**config.mk**
```make
export PLATFORM = ihp-sg13g2
export DESIGN_NAME = qspi_rx_pack_fifo
export DESIGN_NICKNAME = d
export VERILOG_FILES = /design/src/rtl/qspi_fifo_pkg.sv /design/src/rtl/qspi_rx_lane_packer.sv /design/src/rtl/qspi_rx_pack_fifo.sv
export SDC_FILE = /design/constraint.sdc
export NUM_CORES = 1
export LEC_CHECK = 0
export BUFFER_PORTS_ARGS = -buffer_cell sg13g2_buf_2
export CAP_MARGIN = 40
export CELL_PAD_IN_SITES_DETAIL_PLACEMENT = 2
export CELL_PAD_IN_SITES_GLOBAL_PLACEMENT = 2
export CORE_UTILIZATION = 40
export CTS_BUF_LIST = sg13g2_buf_2 sg13g2_buf_4 sg13g2_buf_8
export DETAILED_ROUTE_END_ITERATION = 16
export GPL_ROUTABILITY_DRIVEN = 0
export PLACE_DENSITY_LB_ADDON = 0.1
export SKIP_CTS_REPAIR_TIMING = 1
export SYNTH_ARGS = -nofsm -noshare
export SYNTH_HDL_FRONTEND = slang
export SYNTH_HIERARCHICAL = 1
export SYNTH_SLANG_ARGS = --single-unit
```
**constraint.sdc**
```tcl
create_clock -name clk -period 1.75 [get_ports clk]
set_input_delay 0 -clock clk [delete_from_list [all_inputs] [get_ports clk]]
set_output_delay 0 -clock clk [all_outputs]
set_load 0.01 [all_outputs]
```
**src/rtl/qspi_fifo_pkg.sv**
```systemverilog
// Shared definitions for the QSPI FIFO family: default geometry, lane order,
// and the helper that sizes level/pack-count fields.
package qspi_fifo_pkg;

  // Lane 0 lands in the least significant bits of a packed word.
  localparam bit LANE_ORDER_LE = 1'b1;

  localparam int DEF_WIDTH = 32;
  localparam int DEF_LANE  = 8;
  localparam int DEF_DEPTH = 16;

  // Bits needed to hold a count in 0..n inclusive.
  function automatic int cnt_width(input int n);
    return $clog2(n) + 1;
  endfunction

endpackage

```
**src/rtl/qspi_rx_lane_packer.sv**
```systemverilog
// Lane accumulator: gathers LANE-bit lanes into a WIDTH-bit word and issues a
// one-cycle write strobe when the word is full or the transfer ends early.
module qspi_rx_lane_packer
  import qspi_fifo_pkg::*;
#(
  parameter int WIDTH = DEF_WIDTH,
  parameter int LANE  = DEF_LANE
) (
  input  logic                                clk,
  input  logic                                resetn,
  input  logic                                flush,
  input  logic                                push,
  input  logic [LANE-1:0]                     data,
  input  logic                                last,
  output logic                                wr_en,
  output logic [WIDTH-1:0]                    wr_data,
  output logic [cnt_width(WIDTH/LANE)-1:0]    pack_cnt
);

  localparam int NL = WIDTH / LANE;
  localparam int PW = cnt_width(NL);

  logic [WIDTH-1:0] acc;
  logic [PW-1:0]    cnt;
  logic [PW-1:0]    lane_idx;
  logic [WIDTH-1:0] lane_word;
  logic             last_lane;

  // acc keeps unfilled lanes at zero, so an early in_last word is padded for free.
  always_comb begin
    lane_idx  = LANE_ORDER_LE ? cnt : (PW'(NL - 1) - cnt);
    lane_word = WIDTH'(data) << (lane_idx * LANE);
    last_lane = (cnt == PW'(NL - 1));
    wr_en     = push & ~flush & (last_lane | last);
    wr_data   = acc | lane_word;
  end

  always_ff @(posedge clk) begin
    if (!resetn) begin
      acc <= '0;
      cnt <= '0;
    end else if (flush) begin
      acc <= '0;
      cnt <= '0;
    end else if (push) begin
      if (wr_en) begin
        acc <= '0;
        cnt <= '0;
      end else begin
        acc <= wr_data;
        cnt <= cnt + PW'(1);
      end
    end
  end

  assign pack_cnt = cnt;

endmodule

```
**src/rtl/qspi_rx_pack_fifo.sv**
```systemverilog
// QSPI RX FIFO: packs shifter lanes into words and buffers DEPTH words.
// Define QSPI_RX_FIFO_FWFT_EN for first-word-fall-through reads; default is registered read.
module qspi_rx_pack_fifo
  import qspi_fifo_pkg::*;
#(
  parameter int WIDTH    = DEF_WIDTH,
  parameter int LANE     = DEF_LANE,
  parameter int DEPTH    = DEF_DEPTH,
  parameter int AF_LEVEL = DEPTH - 4
) (
  input  logic                              clk,
  input  logic                              resetn,
  input  logic                              flush_i,
  input  logic                              in_valid_i,
  input  logic [LANE-1:0]                   in_data_i,
  input  logic                              in_last_i,
  output logic                              in_ready_o,
  input  logic                              rd_en_i,
  output logic [WIDTH-1:0]                  rd_data_o,
  output logic                              rd_valid_o,
  output logic                              empty_o,
  output logic                              full_o,
  output logic                              almost_full_o,
  output logic [cnt_width(DEPTH)-1:0]       level_o,
  output logic [cnt_width(WIDTH/LANE)-1:0]  pack_cnt_o,
  output logic                              ovf_o,
  output logic                              udf_o,
  input  logic                              clr_err_i
);

  localparam int AW = $clog2(DEPTH);
  localparam int LW = cnt_width(DEPTH);

  // Handshake: a lane transfers on a rising edge where in_valid_i and in_ready_o
  // are both high; in_ready_o comes from registered state only, so it never
  // depends on in_valid_i. A pop transfers when rd_en_i is high and empty_o is low.

  logic [WIDTH-1:0] mem [DEPTH];
  logic [AW-1:0]    wr_ptr;
  logic [AW-1:0]    rd_ptr;
  logic [LW-1:0]    count;
  logic             push;
  logic             pop;
  logic             pk_wr;
  logic [WIDTH-1:0] pk_data;
  logic             ovf_set;
  logic             udf_set;

  assign full_o        = (count == LW'(DEPTH));
  assign empty_o       = (count == '0);
  assign almost_full_o = (count >= LW'(AF_LEVEL));
  assign level_o       = count;
  assign in_ready_o    = ~full_o;

  assign push    = in_valid_i & in_ready_o;
  assign pop     = rd_en_i & ~empty_o;
  assign ovf_set = in_valid_i & full_o;
  assign udf_set = rd_en_i & empty_o;

  qspi_rx_lane_packer #(
    .WIDTH (WIDTH),
    .LANE  (LANE)
  ) u_packer (
    .clk      (clk),
    .resetn   (resetn),
    .flush    (flush_i),
    .push     (push),
    .data     (in_data_i),
    .last     (in_last_i),
    .wr_en    (pk_wr),
    .wr_data  (pk_data),
    .pack_cnt (pack_cnt_o)
  );

  always_ff @(posedge clk) begin
    if (!resetn) begin
      wr_ptr <= '0;
      rd_ptr <= '0;
      count  <= '0;
      ovf_o  <= 1'b0;
      udf_o  <= 1'b0;
    end else if (flush_i) begin
      wr_ptr <= '0;
      rd_ptr <= '0;
      count  <= '0;
      ovf_o  <= 1'b0;
      udf_o  <= 1'b0;
    end else begin
      if (pk_wr) wr_ptr <= wr_ptr + AW'(1);
      if (pop)   rd_ptr <= rd_ptr + AW'(1);
      case ({pk_wr, pop})
        2'b10:   count <= count + LW'(1);
        2'b01:   count <= count - LW'(1);
        default: count <= count;
      endcase
      // A set event in the same cycle as clr_err_i wins.
      ovf_o <= ovf_set | (ovf_o & ~clr_err_i);
      udf_o <= udf_set | (udf_o & ~clr_err_i);
    end
  end

  // pk_wr only fires while not full, so a write never lands on unread data.
  always_ff @(posedge clk) begin
    if (!resetn) begin
      for (int i = 0; i < DEPTH; i++) mem[i] <= '0;
    end else if (!flush_i && pk_wr) begin
      mem[wr_ptr] <= pk_data;
    end
  end

`ifdef QSPI_RX_FIFO_FWFT_EN
  assign rd_data_o  = empty_o ? '0 : mem[rd_ptr];
  assign rd_valid_o = ~empty_o;
`else
  logic [WIDTH-1:0] rd_data_q;
  logic             rd_valid_q;

  always_ff @(posedge clk) begin
    if (!resetn) begin
      rd_data_q  <= '0;
      rd_valid_q <= 1'b0;
    end else if (flush_i) begin
      rd_data_q  <= '0;
      rd_valid_q <= 1'b0;
    end else begin
      rd_valid_q <= pop;
      if (pop) rd_data_q <= mem[rd_ptr];
    end
  end

  assign rd_data_o  = rd_data_q;
  assign rd_valid_o = rd_valid_q;
`endif

endmodule

```
After elaboration in Yosys (flattened, before gate mapping)
Memory sizes are Yosys's and may differ from the RTL's. A register that Yosys moved wholly into a read port is not among the register bits.
Cells that the tools add are included.
{"block": "op_classes", "add_sub_neg": 5, "shift": 1, "n_reduce_logical": 6, "n_eq_ne": 4, "bitwise": 17, "n_lt_le_gt_ge": 1, "mux": 10}
{"cell": "$mux 32", "count": 2}
{"cell": "$or 32x32->32", "count": 1}
{"cell": "$reduce_or 32->1", "count": 1}
{"cell": "$shl 8x6->32", "count": 1}
{"cell": "$pmux 5 s2", "count": 1}
{"cell": "$add 4x1->4 const B", "count": 2}
{"cell": "$and 1x1->1", "count": 8}
{"cell": "$add 5x1->5 const B", "count": 1}
{"cell": "$eq 5x5->1 const B", "count": 1}
{"cell": "$ge 5x4->1 const B", "count": 1}
{"cell": "$logic_not 5->1", "count": 1}
{"cell": "$mux 1", "count": 5}
{"cell": "$not 1->1", "count": 5}
{"cell": "$sub 5x1->5 const B", "count": 1}
{"cell": "$mux 4", "count": 1}
{"cell": "$add 3x1->3 const B", "count": 1}
{"cell": "$eq 3x2->1 const B", "count": 1}
{"cell": "$mux 3", "count": 1}
{"cell": "$or 1x1->1", "count": 3}
{"cell": "$eq 2x1->1 const B", "count": 1}
{"cell": "$eq 2x2->1 const B", "count": 1}
{"cell": "$reduce_bool 2->1", "count": 1}
{"cell": "$reduce_or 2->1", "count": 1}
{"cell": "$logic_and 1x1->1", "count": 1}
{"cell": "$logic_not 1->1", "count": 1}
{"block": "totals", "ramBits": 512, "n_memories": 1, "input_bits": 15, "output_inout_bits": 47, "elab_cells": 53, "reg_bits": 51}
{"memory": "mem", "words": 16, "width": 32, "read_ports": 1, "rd_clocked_by_memory_dff": 1, "write_ports": 16, "line": "qspi_rx_pack_fifo.sv:38", "rtl": "logic [WIDTH-1:0] mem [DEPTH];"}

Logic depth before layout (Yosys ltp)
Gate-level depths: netlist of the first run.
{"block": "depth", "ltp_word": 11, "depth_mapped": 17, "mapped_depth_nobuf": 10}

By module
Netlist of the first run, hierarchy kept.
{"module": "qspi_rx_pack_fifo", "instances": 1, "cells_each": 2778, "seq_area_each_um2": 27433.7, "area_each_um2": 51170.2}
{"module": "qspi_rx_lane_packer", "instances": 1, "cells_each": 207, "seq_area_each_um2": 1714.6, "area_each_um2": 3531.6}

Least setup slack after synthesis of the first run
No wires, ideal clock.
{"block": "synth_path", "path_type": "reg2reg", "start": "register count[0], in the netlist level_o[0]", "end": "register count[3], in the netlist level_o[3]", "path_buffers": 5, "arrival_ps": 1645, "setup_ps": 122, "synth_period_minus_slack_ps": 1768, "setup_slack_ps": -18, "stages_incl_launch_ff": 15, "required_ps": 1628, "path_cell_list": "dfrbpq_1 -> buf_16 -> nor4_2 -> nand2_1 -> and2_1 -> buf_8 -> buf_8 -> nand2b_1 -> a21oi_1 -> buf_2 -> buf_2 -> nor4_1 -> a22oi_1 -> xor2_1 -> nor2_1"}
{"block": "synth_via", "elab_chain_len": 7, "word_cells_on_any_way": 14, "classes_between": "2 x add/sub; 3 x eq/ne; 1 x mux; 6 x bitwise; 2 x reduce/logical"}
{"item": "start, declared", "line": "qspi_rx_pack_fifo.sv:41", "rtl": "logic [LW-1:0] count;"}
{"item": "start signal, assigned", "line": "qspi_rx_pack_fifo.sv:92", "rtl": "2'b10: count <= count + LW'(1);"}
{"item": "start signal, assigned", "line": "qspi_rx_pack_fifo.sv:93", "rtl": "2'b01: count <= count - LW'(1);"}
{"item": "start signal, assigned", "line": "qspi_rx_pack_fifo.sv:94", "rtl": "default: count <= count;"}
{"item": "$eq 5x5->1 (*)", "line": "qspi_rx_pack_fifo.sv:49", "rtl": "assign full_o = (count == LW'(DEPTH));"}
{"item": "$not 1->1 (*)", "line": "qspi_rx_pack_fifo.sv:53", "rtl": "assign in_ready_o = ~full_o;"}
{"item": "net in_ready_o", "line": "qspi_rx_pack_fifo.sv:17", "rtl": "output logic in_ready_o,"}
{"item": "$and 1x1->1 (*)", "line": "qspi_rx_pack_fifo.sv:55", "rtl": "assign push = in_valid_i & in_ready_o;"}
{"item": "net push", "line": "qspi_rx_pack_fifo.sv:42", "rtl": "logic push;"}
{"item": "$and 1x1->1 (*) (2 in series)", "line": "qspi_rx_lane_packer.sv:34", "rtl": "wr_en = push & ~flush & (last_lane | last);"}
{"item": "net pk_wr", "line": "qspi_rx_pack_fifo.sv:44", "rtl": "logic pk_wr;"}
{"item": "$eq 2x1->1 or $eq 2x2->1 (tied branches)", "line": "qspi_rx_pack_fifo.sv:91", "rtl": "case ({pk_wr, pop})"}
{"item": "$pmux 5 s2 or $reduce_bool 2->1 (tied branches)"}
The timed path passes the listed nets; every way through them passes the cells marked *.
A chain may end at the register's enable or synchronous reset.

==> results of run 1 <==
## registers in the layout, summed over array words and instances (netlist names)
name	count
rd_valid_o	1
mem	512
ovf_o	1
udf_o	1
wr_ptr	4
rd_data_o	32
rd_ptr	4
level_o	5
u_packer/acc	32
u_packer/pack_cnt	3
## critical path, stage by stage, from the launching register on
cell	delay, ps
dfrbpq_2	200
nor4_2	60
nand2_2	40
and2_2	110
nand2b_1	70
a21oi_2	90
nor2b_2	130
nand3_1	130
buf_1	150
nor2_2	130
buf_8	140
buf_1	130
nand2_1	100
o21ai_1	70
## metrics by stage
stage	cells	setup WS (ps)	hold slack, ps	setup TNS (ps)
finish	3941	60.8	74.3	0
global route	3941	-84.5	34.2	-4180
CTS	3911	-186	-235	-13960
detailed placement	3813	-114	213	-4500
global placement	3813	8.15	198	0
floorplan	3578	16.9	102	0
## area by class of cell
type                    instances  share of cell area
clock buffers                  97              0.0359
flip-flops and latches        595               0.457
tie cells                     595              0.0677
inverters                      33             0.00282
repair buffers                585               0.102
clock inverters                 1            0.000171
multi-input cells            2035               0.335
## metal layers
metal / up-vias / share of wire
Metal1: 12000 / -
Metal2: 10800 / 0.57
Metal3: 204 / 0.42
Metal4: 0 / 0.011
Metal5: - / 0
## layout by cell type (no fill, tap or decap), types with 2 or more instances in the layout
master         synthesis  final
buf_8                 47    185
mux2_2                38     38
buf_1                130    281
tiehi                  2    595
a22oi_1               63     63
nor2_1                31     20
inv_1                 33     33
and2_1                 4      3
nor3_2                 4      5
mux2_1                26     26
nor2_2                 2     13
xnor2_1                5      5
nand2b_1               7      7
dfrbpq_2               0      4
dfrbpq_1             595    591
a21oi_2                1      2
nand3b_1               2      2
buf_2                 52    158
a21oi_1               15     14
nand2_2               30     31
nor2b_2                4      4
dlygate4sd3_1          0     14
xor2_1                 8      8
a21o_2                 1      3
buf_4                 82     42
and3_1                 3      3
o21ai_1              514    514
nor2b_1               12     12
a21o_1                33     31
buf_16                 7      2
nand2_1             1063   1062
mux4_1               128    128
nand4_1                3      3
nand3_1               33     33
## how the worst max path moves through the flow
stage,startpoint,endpoint,slack [ps],cells after the start
after floorplan,level_o[0],level_o[3],20,14
after global placement,level_o[0],mem[0][13],8,12
after detailed placement,level_o[1],mem[14][13],-110,12
after CTS,level_o[0],mem[14][1],-190,12
after global routing,level_o[1],mem[1][23],-80,14
final,level_o[1],mem[12][1],60,13
## power groups by stage
stage / sequential, mW / clock, mW / combinational, mW
after floorplan: 18.6 / 0 / 0.431
after global placement: 18.6 / 0 / 0.620
after detailed placement: 18.6 / 0 / 0.631
after CTS: 18.4 / 7.79 / 0.634
after global routing: 18.4 / 8.31 / 0.775
final: 18.4 / 7.69 / 0.687
## logic make-up (layout without fill, tap and decap cells)
| logic type | after synthesis | after routing | synth area share |
|---|---|---|---|
| AND/OR/NAND/NOR | 1203 | 1203 | 0.166 |
| AO/OA/AOI/OAI | 627 | 627 | 0.108 |
| flip-flops | 595 | 595 | 0.533 |
| buffers and inverters | 353 | 716 | 0.0775 |
| multiplexers | 192 | 192 | 0.112 |
| XOR/XNOR | 13 | 13 | 0.00345 |
| other | 2 | 595 | 0.000265 |
==> impl_metrics.env, run 1 <==
export IMPL_outcome="complete, but fails checks"
export IMPL_violations="max-fanout violations"
export IMPL_ys_seq_elements=595
export IMPL_path_class="reg -> reg"
export IMPL_cts_buffers_inserted=92
export IMPL_overflow=0
export IMPL_post_drt_wl_per_cell_um=33.3
export IMPL_root_buffer="buf_8"
export IMPL_min_path_cells=4
export IMPL_cp_data_required_time_ps=1990
export IMPL_io_pins=62
export IMPL_cp_max_fo=8
export IMPL_clockBufferDepth=3
export IMPL_register_area_mm2=0.0292
export IMPL_relSlewSlack=0.822
export IMPL_syn_inst=2985
export IMPL_switchingPower_mw=4.13
export IMPL_nets=3952
export IMPL_period_share=0.965
export IMPL_io_buffers=61
export IMPL_grt_use_total=0.102
export IMPL_drt_iter0_markers=965
export IMPL_final_hold_violation_count=0
export IMPL_drcViolationCount=0
export IMPL_min_path_type="in -> reg"
export IMPL_r2r_slack_ps=60
export IMPL_drv_fanout=1
export IMPL_synth_area_leaders="dfrbpq_1, nand2_1, mux4_1, o21ai_1, buf_4"
export IMPL_insertion_delay_ps=390
export IMPL_post_dp_cell_area_mm2=0.0607
export IMPL_yosysUniqueCellTypes=37
export IMPL_p_per_area_mw_per_mm2=420
export IMPL_yosys_warnings=4
export IMPL_reg2reg_from="level_o[1]"
export IMPL_path_clk_slew_ps=30
export IMPL_num_fill_cells=8541
export IMPL_tightest_slew_ps=447
export IMPL_synth_most_common_cell="nand2_1"
export IMPL_finClkSkew_ps=9.86
export IMPL_ir_drop_mv=18.1
export IMPL_grt_pass1_wl_um=196000
export IMPL_drive_gt1_frac=0.125
export IMPL_grt_pass1_vias=25200
export IMPL_grtUsagemetal3=0.158
export IMPL_synth_common_cells="nand2_1, dfrbpq_1, o21ai_1"
export IMPL_wl_metal2_um=74500
export IMPL_dr_total_vias=23000
export IMPL_die_y_um=405
export IMPL_ctsHtreeMaxLevel=4
export IMPL_netlist_area_leader_share=0.533
export IMPL_die_w_um=405
export IMPL_power_frac_comb=0.026
export IMPL_intPower_mw=22.7
export IMPL_start_kind="flip-flop"
export IMPL_clockPowerShare=0.287
export IMPL_hpwl_um=101000
export IMPL_dieArea_mm2=0.164
export IMPL_post_route_util=0.471
export IMPL_design_area_mm2=0.0638
export IMPL_multi_input_comb_area_mm2=0.0214
export IMPL_totalWireLength_um=131000
export IMPL_cts_tree="built"
export IMPL_initial_utilization=0.404
export IMPL_netlist_area_mm2=0.0547
export IMPL_fmax_mhz=592
export IMPL_firstDrtPassIters=5
export IMPL_rows=97
export IMPL_nWellTaps=0
export IMPL_grt_antenna_before_repair=0
export IMPL_leakage_nw=4710
export IMPL_grt_max_degree=17
export IMPL_end_kind="flip-flop"
export IMPL_rr_worst_depth=13
export IMPL_slew_viol_final=0
export IMPL_p_seq_frac=0.687
export IMPL_core_area_mm2=0.135
export IMPL_ys_flop_type="dfrbpq_1"
export IMPL_post_route_min_period_ps=1690
export IMPL_synth_area_leader_cell="dfrbpq_1"
export IMPL_setup_viol=0
export IMPL_p_total_mw=26.8
export IMPL_areaGrowthSynthToFinish_pct=16.6
export IMPL_rsz0062_at_grt="true"
export IMPL_busiest_layer="Metal2"
export IMPL_insertedDiodeCount=0
export IMPL_holdPathEnd="rd_ptr[3]"
export IMPL_regToRegEndpoint="mem[12][1]"
export IMPL_use_metal2=0.261
export IMPL_ys_seq_area_frac=0.533
export IMPL_metal4_usage=0.000433
export IMPL_max_cap_violations=0
export IMPL_wl_metal4_um=1490
export IMPL_synth_area_per_cell_um2=18.3
export IMPL_holdCritStartpoint="flush_i"
export IMPL_vias_per_cell=5.82
export IMPL_arrival_ps=1930
export IMPL_clkSinkCount=595
export IMPL_switching_share=0.154
export IMPL_route_metal3_wl_um=55300
export IMPL_ant_nets=0
Note: power is estimated with default switching activity, not from simulation.
==> run 2, diff against run 1 <==
--- a/config.mk
+++ b/config.mk
@@ -9,6 +9,7 @@
 export CAP_MARGIN = 40
 export CELL_PAD_IN_SITES_DETAIL_PLACEMENT = 2
 export CELL_PAD_IN_SITES_GLOBAL_PLACEMENT = 2
+export CORE_ASPECT_RATIO = 0.5
 export CORE_UTILIZATION = 40
 export CTS_BUF_LIST = sg13g2_buf_2 sg13g2_buf_4 sg13g2_buf_8
 export DETAILED_ROUTE_END_ITERATION = 16
==> run 2 against run 1 <==
Net effect: the flow still finishes with violations (max-fanout violations); critical endpoint is now mem[2][0]; largest power group unchanged; clock power is 0.9% higher; sequential share of layout area is 0.079 points lower; combinational power is 0.9% lower; clock-buffer cell count stayed put; critical path type unchanged; first-iteration DRC count is 11% lower; highest routed layer is now Metal5; non-clock buffer count is 4 lower.
==> impl_metrics.env, run 2 (synthesized netlist as in run 1, its figures left out) <==
export IMPL_post_route_util=0.476
export IMPL_cts_buffers_inserted=92
export IMPL_io_buffers=61
export IMPL_p_total_mw=26.9
export IMPL_drcViolationCount=0
export IMPL_insertedDiodeCount=0
export IMPL_leakage_nw=4650
export IMPL_die_y_um=296
export IMPL_vias_per_cell=5.63
export IMPL_cp_max_fo=8
export IMPL_totalWireLength_um=132000
export IMPL_drt_iter0_markers=859
export IMPL_dieArea_mm2=0.165
export IMPL_start_kind="flip-flop"
export IMPL_relSlewSlack=0.813
export IMPL_slew_viol_final=0
export IMPL_largest_register="mem"
export IMPL_drive_gt1_frac=0.129
export IMPL_clockBufferDepth=3
export IMPL_cts_tree="built"
export IMPL_path_class="reg -> reg"
export IMPL_wl_metal2_um=65600
export IMPL_firstDrtPassIters=5
export IMPL_clkSinkCount=595
export IMPL_core_area_mm2=0.134
export IMPL_root_buffer="buf_8"
export IMPL_p_per_area_mw_per_mm2=420
export IMPL_path_clk_slew_ps=30
export IMPL_grt_pass1_vias=25400
export IMPL_final_common_cell="nand2_1"
export IMPL_dr_total_vias=22200
export IMPL_grt_pass1_wl_um=198000
export IMPL_insertion_delay_ps=390
export IMPL_fmax_mhz=593
export IMPL_tightest_slew_ps=469
export IMPL_period_share=0.963
export IMPL_route_metal3_wl_um=65700
export IMPL_areaGrowthSynthToFinish_pct=16.8
export IMPL_grt_use_total=0.103
export IMPL_nWellTaps=0
export IMPL_final_hold_violation_count=0
export IMPL_outcome="complete, but fails checks"
export IMPL_overflow=0
export IMPL_largest_reg_flops=512
export IMPL_setup_viol=0
export IMPL_post_route_min_period_ps=1690
export IMPL_final_cell_mix="nand2_1, tiehi, dfrbpq_1"
export IMPL_end_kind="flip-flop"
export IMPL_grt_antenna_before_repair=0
export IMPL_ctsHtreeMaxLevel=4
export IMPL_violations="max-fanout violations"
export IMPL_nets=3948
export IMPL_max_cap_violations=0
export IMPL_post_drt_wl_per_cell_um=33.5
export IMPL_die_w_um=558
export IMPL_finClkSkew_ps=14.4
export IMPL_grt_max_degree=17
export IMPL_num_fill_cells=8441
export IMPL_drv_fanout=1
export IMPL_initial_utilization=0.407
export IMPL_rsz0062_at_grt="true"
export IMPL_wl_metal4_um=592
export IMPL_min_path_type="in -> reg"
export IMPL_hpwl_um=102000
export IMPL_ant_nets=0
export IMPL_cp_data_required_time_ps=2000
export IMPL_arrival_ps=1930
export IMPL_ir_drop_mv=27.3
export IMPL_rows=68
export IMPL_io_pins=62
-- run 2: path summary, 6_finish.rpt --
path                          from               end  slack (ps)  cells past startpoint
setup / recovery        level_o[1]         mem[2][0]          60                     15
hold reg to reg   u_packer/acc[25]  u_packer/acc[25]         280                      2
hold / removal        in_data_i[1]  u_packer/acc[17]          60                      5
setup reg to reg        level_o[1]         mem[2][0]          60                     15
-- run 2: where the power goes --
part	internal, mW	switching [mW]	total, mW
Clock	4.09	3.67	7.76
Combinational	0.171	0.510	0.681
Sequential	18.4	0.00842	18.4
-- run 2: per-stage QoR --
| step | setup TNS, ps | setup slack [ps] | std cells | hold slack [ps] | instance area (um2) |
|---|---|---|---|---|---|
| finish | 0 | 64.4 | 3937 | 60.6 | 63900 |
| global route | -1520 | -61.0 | 3937 | 8.32 | 63900 |
| detailed placement | -23680 | -234 | 3817 | 202 | 61000 |
| CTS | -31440 | -256 | 3915 | -261 | 63300 |
| floorplan | 0 | 16.9 | 3578 | 102 | 59000 |
| global placement | -6840 | -125 | 3815 | 197 | 61000 |
-- run 2: metal layers --
layer / vias to the layer above / track usage / share of wire
Metal1: 11900 / - / -
Metal2: 10100 / 0.223 / 0.50
Metal3: 101 / 0.189 / 0.50
Metal4: 2 / 0 / 0.0045
Metal5: - / 0 / 0.000030
-- run 2: critical path: stages, from the launching register on --
cell	delay (ps)
dfrbpq_2	190
nor4_2	50
nand2_2	40
and2_1	100
nand2b_1	70
a21oi_2	110
nor2b_2	140
nand3_1	100
buf_4	110
buf_1	80
nor3_2	120
buf_8	130
buf_4	110
buf_8	80
nand2_1	60
o21ai_1	50
-- run 2: final cells by class --
cell class                 count  area [um2]  share of cell area
clock buffer                  97        2290              0.0358
multi-input combinational   2035       21400               0.334
sequential                   595       29200               0.456
tie                          595        4320              0.0676
inverter                      33         180             0.00281
timing repair buffer         581        6590               0.103
clock inverter                 1        10.9            0.000170
